$ cat config.mk
export PLATFORM = ihp-sg13g2
export DESIGN_NAME = ppt_fire_sequencer
export DESIGN_NICKNAME = d
export VERILOG_FILES = /design/src/rtl/ppt_fire_sequencer.sv
export SDC_FILE = /design/constraint.sdc
export NUM_CORES = 1
export LEC_CHECK = 0
export ABC_AREA = 0
export BUFFER_PORTS_ARGS = -buffer_cell sg13g2_buf_2
export CELL_PAD_IN_SITES_DETAIL_PLACEMENT = 0
export CELL_PAD_IN_SITES_GLOBAL_PLACEMENT = 1
export CORE_AREA = 20 20 114 117
export CTS_CLUSTER_DIAMETER = 200
export DETAILED_ROUTE_END_ITERATION = 16
export DIE_AREA = 0 0 134 137
export GPL_TIMING_DRIVEN = 0
export PLACE_DENSITY = 0.91
export REMOVE_ABC_BUFFERS = 1
export SYNTH_ARGS = -nofsm -noshare
export SYNTH_HDL_FRONTEND = slang
export SYNTH_SLANG_ARGS = --single-unit
$ cat constraint.sdc
create_clock -name clk -period 2.52 [get_ports clk]
set_input_delay 0.504 -clock clk [delete_from_list [all_inputs] [get_ports clk]]
set_output_delay 0.504 -clock clk [all_outputs]
set_load 0.005 [all_outputs]
$ cat src/rtl/ppt_fire_sequencer.sv
// PPT discharge sequencer: turns each rising edge of fire_req into
// CHARGE -> DEAD -> IGNITE -> HOLDOFF, with charge timeout, fault latch and shot counters.
module ppt_fire_sequencer #(
  parameter int CNT_W          = 14,
  parameter int DEAD_CYCLES    = 4,
  parameter int IGN_CYCLES     = 8,
  parameter int HOLDOFF_CYCLES = 16
) (
  input  logic             clk,
  input  logic             rst_n,
  input  logic             enable,
  input  logic             fire_req,
  input  logic             cap_ready,
  input  logic [CNT_W-1:0] charge_timeout,
  input  logic             fault_clr,
  output logic             charge_en,
  output logic             ignite,
  output logic             busy,
  output logic             fault,
  output logic [7:0]       fire_count,
  output logic [7:0]       missed_count
);

  typedef enum logic [2:0] {
    S_IDLE    = 3'd0,
    S_CHARGE  = 3'd1,
    S_DEAD    = 3'd2,
    S_IGNITE  = 3'd3,
    S_HOLDOFF = 3'd4,
    S_FAULT   = 3'd5
  } state_t;

  localparam logic [CNT_W-1:0] ONE          = CNT_W'(1);
  localparam logic [CNT_W-1:0] DEAD_LAST    = CNT_W'(DEAD_CYCLES - 1);
  localparam logic [CNT_W-1:0] IGN_LAST     = CNT_W'(IGN_CYCLES - 1);
  localparam logic [CNT_W-1:0] HOLDOFF_LAST = CNT_W'(HOLDOFF_CYCLES - 1);

  state_t           state_q, state_d;
  logic [CNT_W-1:0] timer_q, timer_d;
  logic [7:0]       fire_count_q, fire_count_d;
  logic [7:0]       missed_count_q, missed_count_d;
  logic             cap_meta_q, cap_s_q;
  logic             fire_req_q;
  logic             req_edge;
  logic             timeout_hit;
  logic             active;

  // State register, cap_ready synchronizer, fire_req edge detector and counters.
  always_ff @(posedge clk or negedge rst_n) begin
    if (!rst_n) begin
      state_q        <= S_IDLE;
      timer_q        <= '0;
      fire_count_q   <= 8'd0;
      missed_count_q <= 8'd0;
      cap_meta_q     <= 1'b0;
      cap_s_q        <= 1'b0;
      fire_req_q     <= 1'b0;
    end else begin
      state_q        <= state_d;
      timer_q        <= timer_d;
      fire_count_q   <= fire_count_d;
      missed_count_q <= missed_count_d;
      cap_meta_q     <= cap_ready;
      cap_s_q        <= cap_meta_q;
      fire_req_q     <= fire_req;
    end
  end

  assign req_edge = fire_req & ~fire_req_q;
  // A zero timeout behaves like a one-cycle charge window rather than wrapping the timer.
  assign timeout_hit = (charge_timeout == '0) || (timer_q == (charge_timeout - ONE));
  assign active = (state_q == S_CHARGE) || (state_q == S_DEAD) ||
                  (state_q == S_IGNITE) || (state_q == S_HOLDOFF);

  always_comb begin
    state_d = state_q;
    if (active && !enable) begin
      state_d = S_IDLE;
    end else begin
      case (state_q)
        S_IDLE:    if (req_edge && enable) state_d = S_CHARGE;
        S_CHARGE: begin
          if (cap_s_q)          state_d = S_DEAD;
          else if (timeout_hit) state_d = S_FAULT;
        end
        S_DEAD:    if (timer_q == DEAD_LAST)    state_d = S_IGNITE;
        S_IGNITE:  if (timer_q == IGN_LAST)     state_d = S_HOLDOFF;
        S_HOLDOFF: if (timer_q == HOLDOFF_LAST) state_d = S_IDLE;
        S_FAULT:   if (fault_clr)               state_d = S_IDLE;
        default:   state_d = S_IDLE;
      endcase
    end

    timer_d = (state_d != state_q) ? '0 : (active ? timer_q + ONE : '0);

    fire_count_d = fire_count_q;
    if (state_q == S_IGNITE && state_d == S_HOLDOFF) fire_count_d = fire_count_q + 8'd1;

    missed_count_d = missed_count_q;
    if (req_edge && (state_q != S_IDLE || !enable) && missed_count_q != 8'hFF)
      missed_count_d = missed_count_q + 8'd1;
  end

  // Moore outputs; the one-hot decode keeps charge_en and ignite mutually exclusive.
  always_comb begin
    charge_en = (state_q == S_CHARGE);
    ignite    = (state_q == S_IGNITE);
    fault     = (state_q == S_FAULT);
    busy      = (state_q != S_IDLE);
  end

  assign fire_count   = fire_count_q;
  assign missed_count = missed_count_q;

endmodule

==> impl_metrics.csv, run 1 <==
group,metric,value,unit
status,outcome,"finished clean",
synthesis,yosys.area.top_type_share,0.456,
clock_tree,clock_root_buffer_master,"buf_4",
final_layout,layout_commonest_cell,"buf_2",
worst_setup_path,timing.setup.critical_path_class,"primary input to register",
place,place_area,4280,um2
grt,grt_pass1_vias,1831,
clock_tree,clk_pin_slew_worst_paths,40,ps
route,route.detailed.vias_per_inst,6.01,
worst_setup_path,critical_path.most_common_cell,"buf_1",
final_layout,fin_util,0.524,
floorplan,die-height,137,um
final_layout,syn2layout_area_growth,14.9,%
worst_setup_path,critPathSlowestCell,"buf_1",
clock_tree,clkSinkCount,36,
clock_tree,cts_repair_resize_count,0,
timing,worst_clock_skew,6.50,ps
worst_setup_path,cp_endpoint_kind,"register",
grt,number_of_antenna_violations_at_the_first_check_in_global_routing,0,
timing,drv_fanout,0,
place,hpwl,5.49,mm
clock_tree,cts-hold-fix-buffers,0,
place,buffer_ports.inserted,39,
route,detail_route.wl_per_cell,23.7,um
synthesis,synth_seq_cells,36,
worst_setup_path,worstSetupStartpointType,"primary input",
final_layout,finalNetCount,314,
worst_setup_path,worst-endpoint-required,2630,ps
synthesis,synth.area.mux_share,0.0244,
synthesis,sequential_area_share_after_synthesis,0.456,
route,via_count,1780,
synthesis,syn-cell-area,3870,um2
clock_tree,number_of_buffers_inserted_during_clock_tree_synthesis,9,
synthesis,post_synth_inst_count,233,
hold_path,hold_path_class,"register to register",
grt,globalRouteOverflowTotal,0,
floorplan,row_count,24,
clock_tree,clockBufferDepth,2,
synthesis,synth_simple_gate_area_share,0.287,
synthesis,xor_xnor_cell_area_share_of_the_yosys_netlist,0.143,
floorplan,design.core.area,8490,um2
final_layout,diodes,0,
route,routed_wirelength,7.01,mm
worst_setup_path,startpoint,"charge_timeout[1]",
worst_setup_path,critical_path.cell_chain,"buf_2, nor4_2, buf_1, nand4_1, buf_4, nor3_2, mux2_1, and4_1, a21oi_2, mux2_2, buf_1, buf_1, nor2_2",
timing,final.hold.worst_slack,206,ps
timing,setup_total_negative_slack,0,ps
worst_setup_path,worst_path_dominant_cell_family,"buffers and inverters",
place,place.gp.congestion,0.490,
worst_setup_path,crit_buf_inv,5,
worst_setup_path,arrival,2450,ps
clock_tree,cts.htree.levels,3,
floorplan,design.die.area,18400,um2
job,timing.max_cap.violations,0,
floorplan,floorplan.tapcells,0,
worst_setup_path,slowest_delay,230,ps
synthesis,ys_top_cells_by_area,"dfrbpq_1, xnor2_1, xor2_1",
synthesis,area_fraction_in_compound_gates_after_synthesis,0.0623,
clock_tree,cts_setup_buffers,0,
timing,rsz_0062_raised_after_global_routing,"false",
route,initialDrtViolationCount,65,
timing,final_period_minus_worst_setup_slack,2340,ps
route,drt_first_pass_iters,4,
timing,min_period_over_period,0.927,
route,drc_errors,0,
floorplan,initial_core_util,0.456,
synthesis,count_of_yosys_warnings_during_synthesis,1,
timing,timing_max_transition_violations_final,0,
final_layout,multiInputGateArea,2000,um2
worst_setup_path,r2r-start,"timer_q[9]",
synthesis,yosysTopAreaCell,"dfrbpq_1",
final_layout,num-fill-cells,484,
floorplan,die_x,134,um
synthesis,synth_comb_area_leader,"simple AND/OR/NAND/NOR gates",
final_layout,final_cell_mix,"buf_2, dfrbpq_1, xnor2_1",
grt,grt_pass1_wl,11.1,mm
synthesis,synth.distinct_cells,32,
final_layout,sequential_cell_area,1760,um2
clock_tree,worstSkewPairLatency,230,ps
timing,maxSlewHeadroom,0.887,
timing,final-setup-viol-count,0,
grt,globalRouteTotalUtil,0.0552,
timing,tightest_slew,284,ps
worst_setup_path,reg2reg_slack,310,ps
timing,hold_viol_final,0,
grt,grt_max_degree,9,
pwr,power_per_cell_area,286,nW/um2
pwr,power_leakage,272,nW
pwr,maximum_vdd_drop,0.00249,V
timing,clock.fmax,428,MHz
clock_tree,cts_tree,"built",
final_layout,drive_above_1_share,0.216,
route,antenna_left,0,
synthesis,syn_area_per_cell,16.6,um2
hold_path,holdCritStartpoint,"cap_meta_q",
final_layout,final_cell_area,4450,um2
floorplan,ios,40,
worst_setup_path,path_max_fanout,8,
## layer usage
metal   global-route usage  wire length, um
Metal5                   0                0
Metal4                   0               87
Metal3              0.0839             2960
Metal2               0.143             3950
## logic make-up after synthesis
group,after synthesis
XOR/XNOR,38
buffers and inverters,16
AND/OR/NAND/NOR,115
flip-flops,36
AO/OA/AOI/OAI,23
multiplexers,5
## final timing paths
check                                end  cells past startpoint
setup / recovery             timer_q[11]                     13
hold / removal                   cap_s_q                      0
setup reg to reg             timer_q[11]                     10
hold reg to reg                  cap_s_q                      0
max in group asynchronous  fire_count[1]                      3
min in group asynchronous     timer_q[6]                      2
## synth_stat cells (all sizes together)
library cell / instances
nor3: 7
inv: 14
dfrbpq: 36
xor2: 15
nor4: 10
or3: 3
or2: 3
a21oi: 6
o21ai: 8
and4: 3
nor2b: 9
nor2: 27
buf: 2
and2: 2
a21o: 2
mux2: 5
and3: 5
or4: 1
nand3: 8
xnor2: 23
a22oi: 5
nand2: 18
a221oi: 2
nand3b: 3
nand4: 9
nand2b: 7
## sequential cells by signal, summed over array words and instances, names as in the netlist
name / count
cap_s_q: 1
timer_q: 14
fire_count: 8
state_q: 3
fire_req_q: 1
missed_count: 8
cap_meta_q: 1
## power by group
group | total [W] | internal, W | switching [W]
combinational | 0.000140 | 0.0000713 | 0.0000684
sequential | 0.000860 | 0.000827 | 0.0000328
clock | 0.000274 | 0.000135 | 0.000138
total | 0.00127 | 0.00103 | 0.000239
## per-stage QoR
step | std cells | power (W) | setup WS, ps
3_3_place_gp | 270 | 0.00100 | 7.64
4_1_cts | 295 | 0.00129 | 42.0
3_5_place_dp | 282 | 0.00101 | -201
2_1_floorplan | 231 | 0.000931 | 412
5_1_grt | 296 | 0.00132 | 53.3
6_report | 296 | 0.00127 | 183
## final cells by class
cell class / count / share of cell area
clock buffers: 9 / 0.0294
inverters: 14 / 0.0171
repair buffers: 52 / 0.102
flip-flops and latches: 36 / 0.397
clock inverters: 4 / 0.00490
multi-input cells: 181 / 0.450
No activity file was read; power rests on OpenSTA's default activity.
==> run 2: changes to the inputs <==
--- a/config.mk
+++ b/config.mk
@@ -9,12 +9,12 @@
 export BUFFER_PORTS_ARGS = -buffer_cell sg13g2_buf_2
 export CELL_PAD_IN_SITES_DETAIL_PLACEMENT = 0
 export CELL_PAD_IN_SITES_GLOBAL_PLACEMENT = 1
-export CORE_AREA = 20 20 114 117
+export CORE_AREA = 20 20 120 123
 export CTS_CLUSTER_DIAMETER = 200
 export DETAILED_ROUTE_END_ITERATION = 16
-export DIE_AREA = 0 0 134 137
+export DIE_AREA = 0 0 140 143
 export GPL_TIMING_DRIVEN = 0
-export PLACE_DENSITY = 0.91
+export PLACE_DENSITY = 0.83
 export REMOVE_ABC_BUFFERS = 1
 export SYNTH_ARGS = -nofsm -noshare
 export SYNTH_HDL_FRONTEND = slang
==> run 2 against run 1 <==
  * Sequential power about the same
  * Non-clock buffer count unchanged
  * Sequential share of layout area unchanged
  * Hold slack got worse by 6.9 ps
  * Clock skew decreased by 0.83 ps
  * Global-route usage decreased by 0.26 points
  * Highest routed layer unchanged
==> impl_metrics.csv, run 2 (same netlist as run 1, synthesis figures left out) <==
group,metric,value,unit
timing,rsz_0062_raised_after_global_routing,"false",
route,metal3RoutedLength,3.18,mm
final_layout,diodes,0,
pwr,power_per_cell_area,285,nW/um2
route,via_count,1772,
clock_tree,cts_tree,"built",
hold_path,hold_path_class,"register to register",
floorplan,die-height,143,um
worst_setup_path,cp_endpoint_kind,"register",
timing,clock.fmax,427,MHz
worst_setup_path,reg2reg_slack,350,ps
pwr,power.switching_fraction,0.183,
floorplan,row_count,26,
final_layout,final_cell_mix,"buf_2, dfrbpq_1, xnor2_1",
clock_tree,clkSinkCount,36,
floorplan,die_x,140,um
pwr,power.clock.fraction,0.211,
final_layout,syn2layout_area_growth,14.9,%
pwr,power_leakage,351,nW
grt,number_of_antenna_violations_at_the_first_check_in_global_routing,0,
status,outcome,"finished clean",
worst_setup_path,worst_setup_path_endpoint,"timer_q[13]",
floorplan,design.die.area,20000,um2
pwr,internal-power,0.00103,W
timing,drv_fanout,0,
final_layout,largest_register_ffs,14,
grt,grt_pass1_vias,1828,
place,place.gp.congestion,0.504,
clock_tree,cts_repair_resize_count,0,
floorplan,ios,40,
worst_setup_path,startpoint,"charge_timeout[1]",
final_layout,num-fill-cells,608,
worst_setup_path,r2r-end,"timer_q[13]",
pwr,combinationalPowerShare,0.109,
route,drt_first_pass_iters,4,
worst_setup_path,r2r-start,"timer_q[7]",
timing,timing_max_transition_violations_final,0,
route,route.detailed.vias_per_inst,5.99,
worst_setup_path,slowest_delay,230,ps
floorplan,initial_core_util,0.394,
worst_setup_path,worst-endpoint-required,2620,ps
grt,grt_max_degree,9,
pwr,part_of_the_total_power_dissipated_in_sequential_elements,0.680,
worst_setup_path,critical_path.most_common_cell,"buf_1",
pwr,power.total,0.00127,W
hold_path,whs_path_depth,0,
worst_setup_path,critical_path.cell_chain,"buf_2, nor4_2, buf_1, nand4_1, buf_4, nor3_2, mux2_1, and4_1, a21oi_2, mux2_2, buf_1, buf_1, nor2_1",
worst_setup_path,critPathSlowestCell,"buf_1",
worst_setup_path,worstSetupStartpointType,"primary input",
floorplan,design.core.area,9810,um2
clock_tree,clock_root_buffer_master,"buf_4",
route,wl_metal4,103,um
clock_tree,number_of_buffers_inserted_during_clock_tree_synthesis,9,
route,initialDrtViolationCount,96,
worst_setup_path,path_max_fanout,8,
timing,maxSlewHeadroom,0.885,
job,timing.max_cap.violations,0,
route,drc_errors,0,
place,hpwl,5.53,mm
timing,tightest_slew,287,ps
worst_setup_path,reg2reg_depth,10,
timing,final-setup-viol-count,0,
worst_setup_path,timing.setup.critical_path_class,"primary input to register",
grt,grt_pass1_wl,11.4,mm
timing,min_period_over_period,0.930,
clock_tree,clockBufferDepth,2,
route,antenna_left,0,
clock_tree,worstSkewPairLatency,220,ps
route,routed_wirelength,7.10,mm
floorplan,floorplan.tapcells,0,
route,detail_route.wl_per_cell,24.0,um
final_layout,registers.top_by_ff_count,"timer_q",
timing,worst_clock_skew,5.67,ps
worst_setup_path,arrival,2440,ps
grt,globalRouteTotalUtil,0.0526,
final_layout,drive_above_1_share,0.216,
grt,globalRouteOverflowTotal,0,
final_layout,layout_commonest_cell,"buf_2",
route,drt-metal2-wl,3.82,mm
pwr,switch_pwr,0.000232,W
place,place_ws,-208,ps
timing,hold_viol_final,0,
clock_tree,cts.htree.levels,3,
timing,layout_setup_ws,178,ps
clock_tree,clk_pin_slew_worst_paths,40,ps
pwr,maximum_vdd_drop,0.00158,V
timing,final_period_minus_worst_setup_slack,2340,ps
final_layout,finalNetCount,314,
place,buffer_ports.inserted,39,
-- run 2: cell counts in the layout (fill, tap and decap cells not counted) --
No cell type changed its count.
-- run 2: worst min path at each step --
stage | endpoint | from | slack [ps]
6_report | cap_s_q | cap_meta_q | 200
2_1_floorplan | cap_s_q | cap_meta_q | 180
3_5_place_dp | cap_s_q | cap_meta_q | 190
5_1_grt | cap_s_q | cap_meta_q | 200
3_3_place_gp | cap_s_q | cap_meta_q | 190
4_1_cts | cap_s_q | cap_meta_q | 200
-- run 2: layout make-up --
type / instances / area (um2) / area share
Clock buffer: 9 / 131 / 0.0294
Clock inverter: 4 / 21.8 / 0.00490
Inverter: 14 / 76.2 / 0.0171
Multi-Input combinational cell: 181 / 2000 / 0.450
Sequential cell: 36 / 1760 / 0.397
Timing Repair Buffer: 52 / 455 / 0.102
-- run 2: layer usage --
metal   track usage  vias up  part of all wire
Metal5            0        -                 0
Metal4            0        0             0.015
Metal3       0.0810       26              0.45
Metal2        0.137      788              0.54
Metal1            -      958                 -
-- run 2: critical path: cells and delay by family --
kind,cells,cell delay (ps)
AO/OA/AOI/OAI,1,160
buffers and inverters,5,790
multiplexers,2,400
AND/OR/NAND/NOR,5,570
-- run 2: power by group through the flow --
stage / logic (W) / clock network (W) / registers [W]
finish: 0.000138 / 0.000267 / 0.000862
global route: 0.000157 / 0.000302 / 0.000866
CTS: 0.000143 / 0.000279 / 0.000863
detailed placement: 0.000142 / 0 / 0.000871
global placement: 0.000134 / 0 / 0.000872
floorplan: 0.0000648 / 0 / 0.000866
-- run 2: through the flow --
step | hold slack (ps) | setup TNS (ps) | std cells | util | area (um2)
finish | 199 | 0 | 296 | 0.453 | 4450
global route | 202 | 0 | 296 | 0.453 | 4450
CTS | 201 | 0 | 295 | 0.452 | 4430
detailed placement | 189 | -1630 | 282 | 0.436 | 4280
global placement | 188 | -162 | 270 | 0.427 | 4190
floorplan | 184 | 0 | 231 | - | 3840
-- run 2: what timing repair did --
action	4_1_cts	5_1_grt
endpoints found under the setup margin	0	8
hold buffers	0	0
setup buffers	0	1
hold endpoints to repair	0	0
